**config.mk**
```make
export PLATFORM = asap7
export DESIGN_NAME = uart_case_fifo_flat
export DESIGN_NICKNAME = d
export VERILOG_FILES = /design/src/rtl/uart_case_fifo_if.sv /design/src/rtl/uart_case_fifo.sv /design/src/flat_wrapper.sv
export SDC_FILE = /design/constraint.sdc
export NUM_CORES = 1
export LEC_CHECK = 0
export BUFFER_PORTS_ARGS = -buffer_cell BUFx3_ASAP7_75t_R
export CORE_UTILIZATION = 45
export CORNER = TC
export CTS_CLUSTER_DIAMETER = 25
export DETAILED_ROUTE_END_ITERATION = 10
export PLACE_DENSITY = 0.72
export SLEW_MARGIN = 20
export SYNTH_ARGS = -nofsm -noshare
export SYNTH_HDL_FRONTEND = slang
export SYNTH_SLANG_ARGS = --single-unit
```
**constraint.sdc**
```tcl
# times in ps, capacitances in fF
create_clock -name i_clk -period 979 [get_ports i_clk]
set_input_delay 97.9 -clock i_clk [delete_from_list [all_inputs] [get_ports i_clk]]
set_output_delay 97.9 -clock i_clk [all_outputs]
set_load 1 [all_outputs]
```
**src/rtl/uart_case_fifo_if.sv**
```systemverilog
// Purpose: handshake/status bundle between a UART receiver/transmitter pair
//          and the case-converting FIFO.
// Ports (slave = FIFO side):
//   in : i_data, i_valid, i_mode, i_flush, i_ready
//   out: o_data, o_valid, o_count, o_empty, o_full, o_almostfull, o_rts,
//        o_drop_cnt
interface uart_case_fifo_if #(
    parameter int unsigned WIDTH = 8,
    parameter int unsigned DEPTH = 16,
    parameter int unsigned CNT_W = 8
);
    localparam int unsigned CW = $clog2(DEPTH) + 1;

    logic [WIDTH-1:0] i_data;
    logic             i_valid;
    logic [1:0]       i_mode;
    logic             i_flush;
    logic             i_ready;
    logic [WIDTH-1:0] o_data;
    logic             o_valid;
    logic [CW-1:0]    o_count;
    logic             o_empty;
    logic             o_full;
    logic             o_almostfull;
    logic             o_rts;
    logic [CNT_W-1:0] o_drop_cnt;

    modport slave (
        input  i_data, i_valid, i_mode, i_flush, i_ready,
        output o_data, o_valid, o_count, o_empty, o_full, o_almostfull,
               o_rts, o_drop_cnt
    );

    modport master (
        output i_data, i_valid, i_mode, i_flush, i_ready,
        input  o_data, o_valid, o_count, o_empty, o_full, o_almostfull,
               o_rts, o_drop_cnt
    );
endinterface

```
**src/rtl/uart_case_fifo.sv**
```systemverilog
// Purpose: first-word-fall-through FIFO between a UART receiver and
//          transmitter that applies ASCII case conversion at write time,
//          with occupancy flags, RTS flow control and an overflow counter.
// Ports:
//   i_clk      system clock, rising edge
//   i_rst      asynchronous active-high reset
//   bus        uart_case_fifo_if.slave (data in/out, handshake, status)
module uart_case_fifo #(
    parameter int unsigned WIDTH       = 8,
    parameter int unsigned DEPTH       = 16,
    parameter int unsigned ALMOST_FULL = 12,
    parameter int unsigned CNT_W       = 8
) (
    input  logic              i_clk,
    input  logic              i_rst,
    uart_case_fifo_if.slave   bus
);
    localparam int unsigned PTR_W = $clog2(DEPTH);
    localparam int unsigned CW    = PTR_W + 1;

    logic [WIDTH-1:0] mem_q [DEPTH];
    logic [PTR_W-1:0] wr_q, wr_d;
    logic [PTR_W-1:0] rd_q, rd_d;
    logic [CW-1:0]    count_q, count_d;
    logic [CNT_W-1:0] drop_q, drop_d;
    logic [WIDTH-1:0] data_q, data_d;
    logic             valid_q;
    logic             empty_q;
    logic             full_q;
    logic             afull_q;
    logic             rts_q;

    logic             push_c;
    logic             pop_c;
    logic [WIDTH-1:0] wdata_c;

    // Case conversion on the low byte only; upper bits pass through.
    function automatic logic [WIDTH-1:0] convert(input logic [WIDTH-1:0] d,
                                                 input logic [1:0]       mode);
        logic [WIDTH-1:0] r;
        logic [7:0]       lo;
        r  = d;
        lo = d[7:0];
        if (mode[0] && lo >= 8'h61 && lo <= 8'h7A) r[7:0] = lo - 8'h20;
        if (mode[1] && lo >= 8'h41 && lo <= 8'h5A) r[7:0] = lo + 8'h20;
        return r;
    endfunction

    // Handshake decode; flush overrides both directions.
    always_comb begin
        pop_c   = valid_q && bus.i_ready && !bus.i_flush;
        push_c  = bus.i_valid && !bus.i_flush && (!full_q || pop_c);
        wdata_c = convert(bus.i_data, bus.i_mode);
    end

    // Next-state for pointers, occupancy, drop counter and head register.
    always_comb begin
        wr_d    = wr_q;
        rd_d    = rd_q;
        count_d = count_q;
        drop_d  = drop_q;
        data_d  = data_q;

        if (bus.i_flush) begin
            wr_d    = '0;
            rd_d    = '0;
            count_d = '0;
        end else begin
            if (push_c) wr_d = wr_q + PTR_W'(1);
            if (pop_c)  rd_d = rd_q + PTR_W'(1);
            case ({push_c, pop_c})
                2'b10:   count_d = count_q + CW'(1);
                2'b01:   count_d = count_q - CW'(1);
                default: count_d = count_q;
            endcase
            if (bus.i_valid && full_q && !pop_c && drop_q != {CNT_W{1'b1}})
                drop_d = drop_q + CNT_W'(1);
        end

        // Head after this edge: the new byte if it lands on the read slot.
        if (count_d == '0)
            data_d = '0;
        else if (push_c && rd_d == wr_q)
            data_d = wdata_c;
        else
            data_d = mem_q[rd_d];
    end

    // Storage array: no reset, contents are qualified by occupancy.
    always_ff @(posedge i_clk) begin
        if (push_c) mem_q[wr_q] <= wdata_c;
    end

    // Control and output registers.
    always_ff @(posedge i_clk or posedge i_rst) begin
        if (i_rst) begin
            wr_q    <= '0;
            rd_q    <= '0;
            count_q <= '0;
            drop_q  <= '0;
            data_q  <= '0;
            valid_q <= 1'b0;
            empty_q <= 1'b1;
            full_q  <= 1'b0;
            afull_q <= 1'b0;
            rts_q   <= 1'b1;
        end else begin
            wr_q    <= wr_d;
            rd_q    <= rd_d;
            count_q <= count_d;
            drop_q  <= drop_d;
            data_q  <= data_d;
            valid_q <= (count_d != '0);
            empty_q <= (count_d == '0);
            full_q  <= (count_d == CW'(DEPTH));
            afull_q <= (count_d >= CW'(ALMOST_FULL));
            rts_q   <= (count_d <  CW'(ALMOST_FULL));
        end
    end

    assign bus.o_data       = data_q;
    assign bus.o_valid      = valid_q;
    assign bus.o_count      = count_q;
    assign bus.o_empty      = empty_q;
    assign bus.o_full       = full_q;
    assign bus.o_almostfull = afull_q;
    assign bus.o_rts        = rts_q;
    assign bus.o_drop_cnt   = drop_q;
endmodule

```
**src/flat_wrapper.sv**
```systemverilog
// flat-port wrapper written by rule: the top's interface ports become plain ports
module uart_case_fifo_flat 
#(
    parameter int unsigned WIDTH       = 8,
    parameter int unsigned DEPTH       = 16,
    parameter int unsigned ALMOST_FULL = 12,
    parameter int unsigned CNT_W       = 8
)
  (i_clk, i_rst, bus_i_data, bus_i_valid, bus_i_mode, bus_i_flush, bus_i_ready, bus_o_data, bus_o_valid, bus_o_count, bus_o_empty, bus_o_full, bus_o_almostfull, bus_o_rts, bus_o_drop_cnt);
  uart_case_fifo_if #(.WIDTH(WIDTH), .DEPTH(DEPTH), .CNT_W(CNT_W)) bus_i ();
  input  logic i_clk;
  input  logic i_rst;
  input wire logic [$bits(bus_i.i_data)-1:0] bus_i_data;
  input wire logic [$bits(bus_i.i_valid)-1:0] bus_i_valid;
  input wire logic [$bits(bus_i.i_mode)-1:0] bus_i_mode;
  input wire logic [$bits(bus_i.i_flush)-1:0] bus_i_flush;
  input wire logic [$bits(bus_i.i_ready)-1:0] bus_i_ready;
  output wire logic [$bits(bus_i.o_data)-1:0] bus_o_data;
  output wire logic [$bits(bus_i.o_valid)-1:0] bus_o_valid;
  output wire logic [$bits(bus_i.o_count)-1:0] bus_o_count;
  output wire logic [$bits(bus_i.o_empty)-1:0] bus_o_empty;
  output wire logic [$bits(bus_i.o_full)-1:0] bus_o_full;
  output wire logic [$bits(bus_i.o_almostfull)-1:0] bus_o_almostfull;
  output wire logic [$bits(bus_i.o_rts)-1:0] bus_o_rts;
  output wire logic [$bits(bus_i.o_drop_cnt)-1:0] bus_o_drop_cnt;
  assign bus_i.i_data = bus_i_data;
  assign bus_i.i_valid = bus_i_valid;
  assign bus_i.i_mode = bus_i_mode;
  assign bus_i.i_flush = bus_i_flush;
  assign bus_i.i_ready = bus_i_ready;
  assign bus_o_data = bus_i.o_data;
  assign bus_o_valid = bus_i.o_valid;
  assign bus_o_count = bus_i.o_count;
  assign bus_o_empty = bus_i.o_empty;
  assign bus_o_full = bus_i.o_full;
  assign bus_o_almostfull = bus_i.o_almostfull;
  assign bus_o_rts = bus_i.o_rts;
  assign bus_o_drop_cnt = bus_i.o_drop_cnt;
  uart_case_fifo #(.WIDTH(WIDTH), .DEPTH(DEPTH), .ALMOST_FULL(ALMOST_FULL), .CNT_W(CNT_W)) u_core (.i_clk(i_clk), .i_rst(i_rst), .bus(bus_i));
endmodule
```
==> metrics, run 1 <==
MaxCap Viol Count 0; initial cell density of the core a little under half; TritonCTS Buffers 17; Worst Setup Slack, final roughly 420 ps; VDD IR max ~1.9 mV; # DRC 0; fin crit share 56.6%; wire length on M3 approximately 1.2 mm; row cnt 60; H-tree level count 4; crit path time final about 550 ps; worst skew pair latency between 80 and 90 ps; HP Class in -> async; Setup Buffers After CTS 0; fin. max-slew vios 0; gr ovfl total 0; via count roughly 8000; Pre-antenna DRT Iters 4; post_cts resized 0; Post-synth ARST share between 20% and 30%; worst slack, placed about 450 ps; Die Ht approximately 19 um; Worst path slowest cell DFFASRHQNx1; IO buf count 40; pwr/cell area roughly 4000 mW/mm^2; DR WL/cell around 2.4 um; share of cells above drive strength 1 31.7%; Hold Vio Cnt, Final 0; critical path, cell by cell INVx5 > AND3x2 > OR3x1 > BUFx3 > INVx6 > OA211x2 > AOI21x1 > AO21x1 > AOI211x1; Tot GR Track Use 8.72%; Total Nets Final just over 900; M2 WL just over 1 mm; synthesized cell area ~120 sq um; final setup fails 0; core area 267 sq um; Rel. slew slack between 30% and 40%; Total Neg Setup Slack 0 ps; clock buffer depth 2; DIE AREA approximately 340 sq um; count of cell types in the netlist 52; RSZ-0062 raised after global routing no; cts-stage hold buffer count 0; HPWL after DPL between 1.5 and 2 mm; Boundary Pins 41; die outline width approximately 19 um; Worst-path clk slew 19 ps; routed wire length between 2 and 2.5 mm; outcome completed; Startpoint Class flip-flop; CP delay by family, top buffers and inverters; worst path arrival time approximately 630 ps; Synth Instances about 900; TritonCTS clock tree built; vias in the first global route 6981; Initial DRC Count roughly 220; CP Capture Type flip-flop; Detail Route Antenna Nets 0; Pleak around 120 nW; clk_skew 6.11 ps; Final Wtd Congestion around 0.61; Area Overhead vs Synth 6.93%; Via-to-Cell Ratio 7.71; reg2reg setup slack between 400 and 500 ps; Sink Count 162; worst endpoint required time approximately 1100 ps; M4 routed WL 225 um; Ys Warns 1; CP Max Fanout 52; Core Util, Final between 40 and 50%; FMAX roughly 1800 MHz; Mean Syn Cell Area 0.137 sq um; ant diodes 0; CTS root buffer BUFx4; Critical Path Max Stage Delay roughly 96 ps; fillcell total approximately 1300; critical path class reg -> reg; #FFs+latches synth 162; ys flop type DFFHQNx1; Seq/Total Area, Yosys approximately 40%; first-pass GRT wire length approximately 3.8 mm; largest net degree at the start of global routing 53; Worst-Margin Slew roughly 210 ps; CP bufs+invs 3
-- flip-flops by register name, summed over array words and instances (netlist names) --
signal and count:
u_core.bus.o_almostfull 1, u_core.bus.o_count 5, u_core.bus.o_data 8, u_core.bus.o_drop_cnt 8, u_core.bus.o_empty 1, u_core.bus.o_full 1, u_core.bus.o_rts 1, u_core.bus.o_valid 1
u_core.mem_q 128, u_core.rd_q 4, u_core.wr_q 4
-- layout by cell type (no fill, tap or decap), drive strengths merged, types with 12 or more instances in the layout --
cell type,instances
AND2,33
AO21,44
INV,71
AND4,26
TIEHI,34
BUF,66
DFFHQN,128
AOI211,16
XNOR2,12
NAND2,159
OR3,21
DFFASRHQN,34
NOR2,29
AND3,15
OR4,22
OA21,109
OA211,14
-- report_power, final --
part	internal [mW]	switching [mW]	total (mW)	leakage (nW)
Sequential	0.209	0.0130	0.222	32.9
Combinational	0.0440	0.0442	0.0883	75.9
Clock	0.129	0.0833	0.213	9.80
-- kinds of logic after synthesis --
| group | share of synthesized area [%] |
|---|---|
| buffers and inverters | 8.28 |
| AND/OR/NAND/NOR | 24.3 |
| AO/OA/AOI/OAI | 24.6 |
| XOR/XNOR | 1.70 |
| other | 0.0357 |
| adder cells (fa/ha/maj) | 0.167 |
| flip-flops | 41.0 |
-- path summary, 6_finish.rpt --
| check | from | to | cells after the start |
|---|---|---|---|
| worst max-delay path | u_core.bus.o_valid$_DFF_PP0_ | u_core.bus.o_data[4]$_DFF_PP0_ | 9 |
| worst min-delay path | i_rst | u_core.bus.o_drop_cnt[4]$_DFFE_PP0P_ | 3 |
| worst max register to register | u_core.bus.o_valid$_DFF_PP0_ | u_core.bus.o_data[4]$_DFF_PP0_ | 9 |
| worst min register to register | u_core.bus.o_drop_cnt[7]$_DFFE_PP0P_ | u_core.bus.o_drop_cnt[7]$_DFFE_PP0P_ | 1 |
| max in group asynchronous | i_rst | u_core.bus.o_rts$_DFF_PP1_ | 3 |
| min in group i_clk | bus_i_valid | u_core.wr_q[0]$_DFFE_PP0P_ | 3 |
-- layout make-up --
class | count | area [sq um] | share of cell area [%]
clock inverters | 8 | 1.25 | 0.957
well taps | 120 | 3.50 | 2.67
multi-input cells | 588 | 62.1 | 47.4
clock buffers | 24 | 5.70 | 4.35
inverters | 65 | 3.06 | 2.34
tie cells | 34 | 1.49 | 1.14
flip-flops and latches | 162 | 50.2 | 38.3
repair buffers | 42 | 3.67 | 2.80
-- routing by layer --
metal	up-vias	track usage, %	share of wire [%]
M1	3079	-	-
M2	4474	21.8	41
M3	449	17.0	48
M4	39	2.14	9.1
M5	0	1.65	1.3
M6	0	0	0
M7	-	0	0
-- synthesized netlist by cell type, types with 4 or more instances --
cell type | instances | area (sq um)
AND2x2 | 32 | 2.80
AND3x1 | 12 | 1.05
AND4x1 | 26 | 2.65
AO21x1 | 44 | 3.85
AO221x1 | 6 | 0.875
AO31x2 | 6 | 1.40
AO32x1 | 5 | 0.583
AO33x2 | 10 | 1.46
AOI211x1 | 16 | 2.80
AOI21x1 | 11 | 1.28
BUFx2 | 42 | 3.06
BUFx3 | 27 | 2.36
BUFx4f | 7 | 0.816
BUFx6f | 4 | 0.583
DFFASRHQNx1 | 34 | 12.9
DFFHQNx1 | 128 | 37.3
INVx1 | 59 | 2.58
NAND2x1 | 157 | 13.7
NOR2x1 | 28 | 2.45
OA211x2 | 14 | 1.63
OA21x2 | 109 | 11.1
OA31x2 | 7 | 1.53
OA33x2 | 6 | 0.875
OAI21x1 | 11 | 1.28
OAI22x1 | 5 | 0.729
OR2x2 | 5 | 0.437
OR3x1 | 20 | 1.75
OR4x1 | 22 | 2.25
OR5x1 | 6 | 0.700
XNOR2x2 | 12 | 1.92
-- worst min-delay path, cell delays in order --
cell and delay [ps]:
BUFx3 14, INVx1 6, BUFx3 48
-- metrics by stage --
step                      power [mW]  cell area [sq um]  cells  hold WS (ps)
after floorplan                0.304                124    930          56.1
after global placement         0.315                124   1011          59.8
after detailed placement       0.316                124   1011          60.9
after CTS                      0.523                131   1043          46.5
after global routing           0.534                131   1043          43.9
final                          0.523                131   1043          44.7
No activity file was read; power rests on OpenSTA's default activity.
==> inputs of run 2 (changes only) <==
==> constraint.sdc (replaced) <==
# times in ps, capacitances in fF
create_clock -name i_clk -period 522 [get_ports i_clk]
set_input_delay 52.2 -clock i_clk [delete_from_list [all_inputs] [get_ports i_clk]]
set_output_delay 52.2 -clock i_clk [all_outputs]
set_load 1 [all_outputs]
==> metrics, run 2 (synthesis results as in run 1) <==
outcome completed; TritonCTS Buffers 17; Total Neg Setup Slack 0 ps; Worst-path clk slew about 17 ps; clock buffer depth 2; CP delay by family, top simple AND/OR/NAND/NOR gates; DIE AREA 342 sq um; # DRC 0; clk_skew ~9.6 ps; fin. max-slew vios 0; critical path class reg -> reg; Largest register FFs approximately 130; DR WL/cell approximately 2.3 um; routed wire length between 2 and 2.5 mm; Tot GR Track Use between 8 and 9%; CP Capture Type flip-flop; GR Layer Usage M3 16.4%; Worst path slowest cell DFFASRHQNx1; FMAX approximately 2200 MHz; core area approximately 270 sq um; Hold WS between 2 and 2.5 ps; commonest non-fill, non-tap cells in the layout 157 x NAND2x1, 128 x DFFHQNx1, 109 x OA21x2, 59 x INVx1, 52 x BUFx3; GR Layer Usage M4 2.32%; cts-stage hold buffer count 0; CP bufs+invs 3; Initial DRC Count 254; HPWL after DPL 1.63 mm; Rel. slew slack between 40% and 50%; commonest non-fill, non-tap cell in the layout NAND2x1; Pre-antenna DRT Iters 4; vias in the first global route around 7100; first-pass GRT wire length about 3.8 mm; Worst-Margin Slew around 170 ps; Critical Path Max Stage Delay approximately 94 ps; fillcell total 1254; fin crit share between 80% and 90%; largest net degree at the start of global routing 47; Sink Count roughly 160; Biggest register u_core.mem_q; R2R cell count 11; share of cells above drive strength 1 32.4%; ant diodes 0; initial cell density of the core between 40 and 50%; Reg area around 50 sq um; Total Nets Final roughly 940; Via-to-Cell Ratio between 7 and 8; VDD IR max about 4.7 mV; die outline width 18.5 um; critical path, cell by cell INVx5 > AND3x1 > FAx1 > INVx1 > OR5x1 > AO221x1 > XNOR2x2 > AO31x2 > AND3x4 > INVx3 > OA211x2; footprint of the multi-input gates a little over 60 sq um; MaxCap Viol Count 0; CTS root buffer BUFx4; row cnt 60; worst path arrival time 525 ps; worst skew pair latency 90 ps; final setup fails 0; Startpoint Class flip-flop; Hold Vio Cnt, Final 0; CP Depth 11; Pleak 119 nW; TritonCTS clock tree built; HP Class in -> async; grt peak-use layer M2; M2 Usage GRT between 20% and 30%; Final Wtd Congestion between 0.5 and 0.6; worst endpoint required time approximately 600 ps; RSZ-0062 raised after global routing no; CP Max Fanout 14; H-tree level count 4; post_cts resized 0; Die Ht around 19 um; Boundary Pins ~40; IO buf count 40; gr ovfl total 0; crit path time final roughly 450 ps; Setup Buffers After CTS 0; pwr/cell area just over 7000 mW/mm^2; via count between 8000 and 9000; Area Overhead vs Synth 7.82%; Detail Route Antenna Nets 0
==> run 2: changes by cell type in the layout (fill, tap and decap cells not counted), moves of 2 or more <==
cell and change:
CKINVDCx6p67 +2, CKINVDCx8 +2, BUFx24 -2, BUFx3 +10, BUFx2 -2
==> run 2: routing by layer <==
metal  part of all wire (%)  up-vias  wire length (um)
M7                        0        -                 0
M1                        -     3098                 -
M6                    0.041        0                 1
M4                       10       42               245
M5                      1.6        2                38
M2                       42     4595              1010
M3                       47      512              1130
==> run 2: path summary, 6_finish.rpt <==
check                                                      from                              endpoint  slack, ps
min reg2reg                u_core.bus.o_drop_cnt[6]$_DFFE_PP0P_  u_core.bus.o_drop_cnt[7]$_DFFE_PP0P_         59
max                                u_core.bus.o_valid$_DFF_PP0_        u_core.bus.o_data[2]$_DFF_PP0_         75
min                                                       i_rst  u_core.bus.o_drop_cnt[7]$_DFFE_PP0P_          2
max reg2reg                        u_core.bus.o_valid$_DFF_PP0_        u_core.bus.o_data[2]$_DFF_PP0_         75
max in group asynchronous                                 i_rst          u_core.bus.o_empty$_DFF_PP1_        399
min in group i_clk                                bus_i_data[7]          u_core.mem_q[6][7]$_DFFE_PP_          4
==> run 2: area by class of cell <==
cell class | instances | share of cell area (%)
clock inverters | 10 | 1.80
clock buffers | 21 | 3.63
repair buffers | 52 | 3.44
well taps | 120 | 2.65
multi-input cells | 588 | 47.0
flip-flops and latches | 162 | 38.0
tie cells | 34 | 1.13
inverters | 65 | 2.32
==> run 2: per-stage QoR <==
| stage | std cells | power, mW | utilization, % | setup WS, ps | instance area, sq um |
|---|---|---|---|---|---|
| after floorplan | 930 | 0.570 | - | 121 | 124 |
| after global placement | 1021 | 0.593 | 46.8 | 90.0 | 125 |
| after detailed placement | 1021 | 0.594 | 46.8 | 84.7 | 125 |
| after CTS | 1052 | 0.956 | 49.5 | 78.4 | 132 |
| after global routing | 1052 | 0.976 | 49.5 | 63.1 | 132 |
| final | 1052 | 0.954 | 49.5 | 75.4 | 132 |
==> run 2: where the power goes <==
part	switching, mW	internal, mW
sequential	0.0229	0.392
combinational	0.0850	0.0841
clock	0.161	0.209
==> run 2: worst register-to-register path, stage by stage, from the launching register on <==
cell and delay (ps):
DFFASRHQNx1 94, INVx5 32, AND3x1 27, FAx1 40, INVx1 17, OR5x1 48
AO221x1 36, XNOR2x2 34, AO31x2 30, AND3x4 32, INVx3 10, OA211x2 38
==> inputs of run 3 (changes only) <==
--- a/config.mk
+++ b/config.mk
@@ -6,6 +6,7 @@
 export NUM_CORES = 1
 export LEC_CHECK = 0
 export BUFFER_PORTS_ARGS = -buffer_cell BUFx3_ASAP7_75t_R
+export CORE_ASPECT_RATIO = 1.1
 export CORE_UTILIZATION = 45
 export CORNER = TC
 export CTS_CLUSTER_DIAMETER = 25
==> metrics, run 3 (synthesis results as in run 1) <==
outcome completed; row cnt 63; Largest register FFs between 100 and 150; post_cts resized 0; # DRC 0; Core Util, Final roughly half; Tot GR Track Use approximately 8.6%; Sw Ratio just under 30%; Int Power around 0.66 mW; Hold Vio Cnt, Final 0; pwr/cell area 7060 mW/mm^2; fin. max-slew vios 0; Die Ht approximately 19 um; Biggest register u_core.mem_q; MaxCap Viol Count 0; worst skew pair latency 86 ps; Boundary Pins 41; fin crit share between 80% and 90%; CP Capture Type flip-flop; core area about 270 sq um; Worst-path clk slew between 15 and 20 ps; worst endpoint required time 599 ps; Reg area around 50 sq um; CP bufs+invs 3; Sink Count about 160; TritonCTS clock tree built; commonest non-fill, non-tap cell in the layout NAND2x1; HP Class in -> async; TritonCTS Buffers 17; CP delay by family, top simple AND/OR/NAND/NOR gates; critical path class reg -> reg; reg2reg setup slack approximately 77 ps; RSZ-0062 raised after global routing no; clk_skew between 5 and 6 ps; Critical R2R Capture u_core.bus.o_data[0]$_DFF_PP0_; first-pass GRT wire length around 3.7 mm; fillcell total 1266; Worst path slowest cell DFFASRHQNx1; routed wire length ~2.4 mm; placed insts approximately 1000; Total Neg Setup Slack 0 ps; Sequential Power Share between 40 and 50%; Switch Pwr about 0.27 mW; Initial DRC Count about 120; H-tree level count 4; FMAX about 2200 MHz; worst path arrival time about 520 ps; Via-to-Cell Ratio slightly below 8; CP Max Fanout 14; CTS root buffer BUFx4; DR WL/cell approximately 2.3 um; clock group share of total power 37.1%; DIE AREA ~340 sq um; Total Nets Final around 930; Critical Path Max Stage Delay 95 ps; Startpoint Class flip-flop; total power draw between 0.9 and 1 mW; gr ovfl total 0; CP Depth 11; Worst-Margin Slew 156 ps; footprint of the multi-input gates slightly above 60 sq um; Pre-antenna DRT Iters 4; Detail Route Antenna Nets 0; via count approximately 8100; commonest non-fill, non-tap cells in the layout 157 x NAND2x1, 128 x DFFHQNx1, 109 x OA21x2, 59 x INVx1, 46 x BUFx3; Reg-to-Reg Start u_core.bus.o_valid$_DFF_PP0_; critical path, cell by cell INVx5 > AND3x1 > FAx1 > INVx1 > OR5x1 > AO221x1 > XNOR2x2 > AO31x2 > AND3x4 > INVx3 > OA211x2; IO buf count 40; vias in the first global route just over 7000; Pleak 118 nW; initial cell density of the core 46.0%; clock buffer depth 2; VDD IR max slightly above 3 mV; share of cells above drive strength 1 32.3%; die outline width about 18 um; R2R cell count 11; ant diodes 0; crit path time final 445 ps; Cell Count, Final, Fillers Out roughly 1100; Combinational Power Share 18.1%; largest net degree at the start of global routing 52; Rel. slew slack around 50%; Area Overhead vs Synth 7.16%; final setup fails 0; Final Wtd Congestion approximately 0.58; HPWL after DPL between 1.5 and 2 mm
run 3: worst max-delay path by stage:
stage | start | to | slack, ps
finish | u_core.bus.o_valid$_DFF_PP0_ | u_core.bus.o_data[0]$_DFF_PP0_ | 77
global route | u_core.bus.o_valid$_DFF_PP0_ | u_core.bus.o_data[2]$_DFF_PP0_ | 66
CTS | u_core.bus.o_valid$_DFF_PP0_ | u_core.bus.o_data[0]$_DFF_PP0_ | 81
detailed placement | u_core.bus.o_valid$_DFF_PP0_ | u_core.bus.o_data[0]$_DFF_PP0_ | 87
global placement | u_core.bus.o_valid$_DFF_PP0_ | u_core.bus.o_data[1]$_DFF_PP0_ | 92
floorplan | u_core.bus.o_valid$_DFF_PP0_ | u_core.bus.o_data[0]$_DFF_PP0_ | 121
run 3: cell type report:
cell class / count / share of cell area, %
sequential: 162 / 38.2
clock inverter: 12 / 1.65
tie: 34 / 1.13
timing repair buffer: 49 / 3.34
tap: 126 / 2.80
inverter: 65 / 2.33
multi-input combinational: 588 / 47.3
clock buffer: 20 / 3.19
run 3: repair_timing:
action / CTS / global route
setup endpoints to repair: 0 / 0
hold endpoints to repair: 13 / 0
hold buffers: 1 / 0
setup buffers: 0 / 0
run 3: layer usage:
metal,up-vias,global-route usage (%),wire length (um)
M2,4539,20.4,971
M7,-,0,0
M4,38,1.61,198
M1,3093,-,-
M6,0,0,0
M5,0,1.91,42
M3,460,17.6,1220
run 3: tightest hold or removal path: stages:
cell and delay (ps):
BUFx2 15, BUFx3 16, INVx1 48
run 3: power groups by stage:
stage               clock network, mW  logic [mW]  registers (mW)
floorplan                           0       0.150           0.421
global placement                    0       0.166           0.427
detailed placement                  0       0.167           0.427
CTS                             0.346       0.168           0.416
global route                    0.357       0.175           0.417
finish                          0.344       0.168           0.415
run 3: through the flow:
stage                     hold WS, ps  instance area, sq um  setup slack, ps
after global routing             4.24                   131             65.7
final                            6.81                   131             76.9
after global placement           59.8                   125             92.2
after floorplan                  56.1                   124              121
after detailed placement         60.1                   125             87.4
after CTS                        6.27                   131             80.9
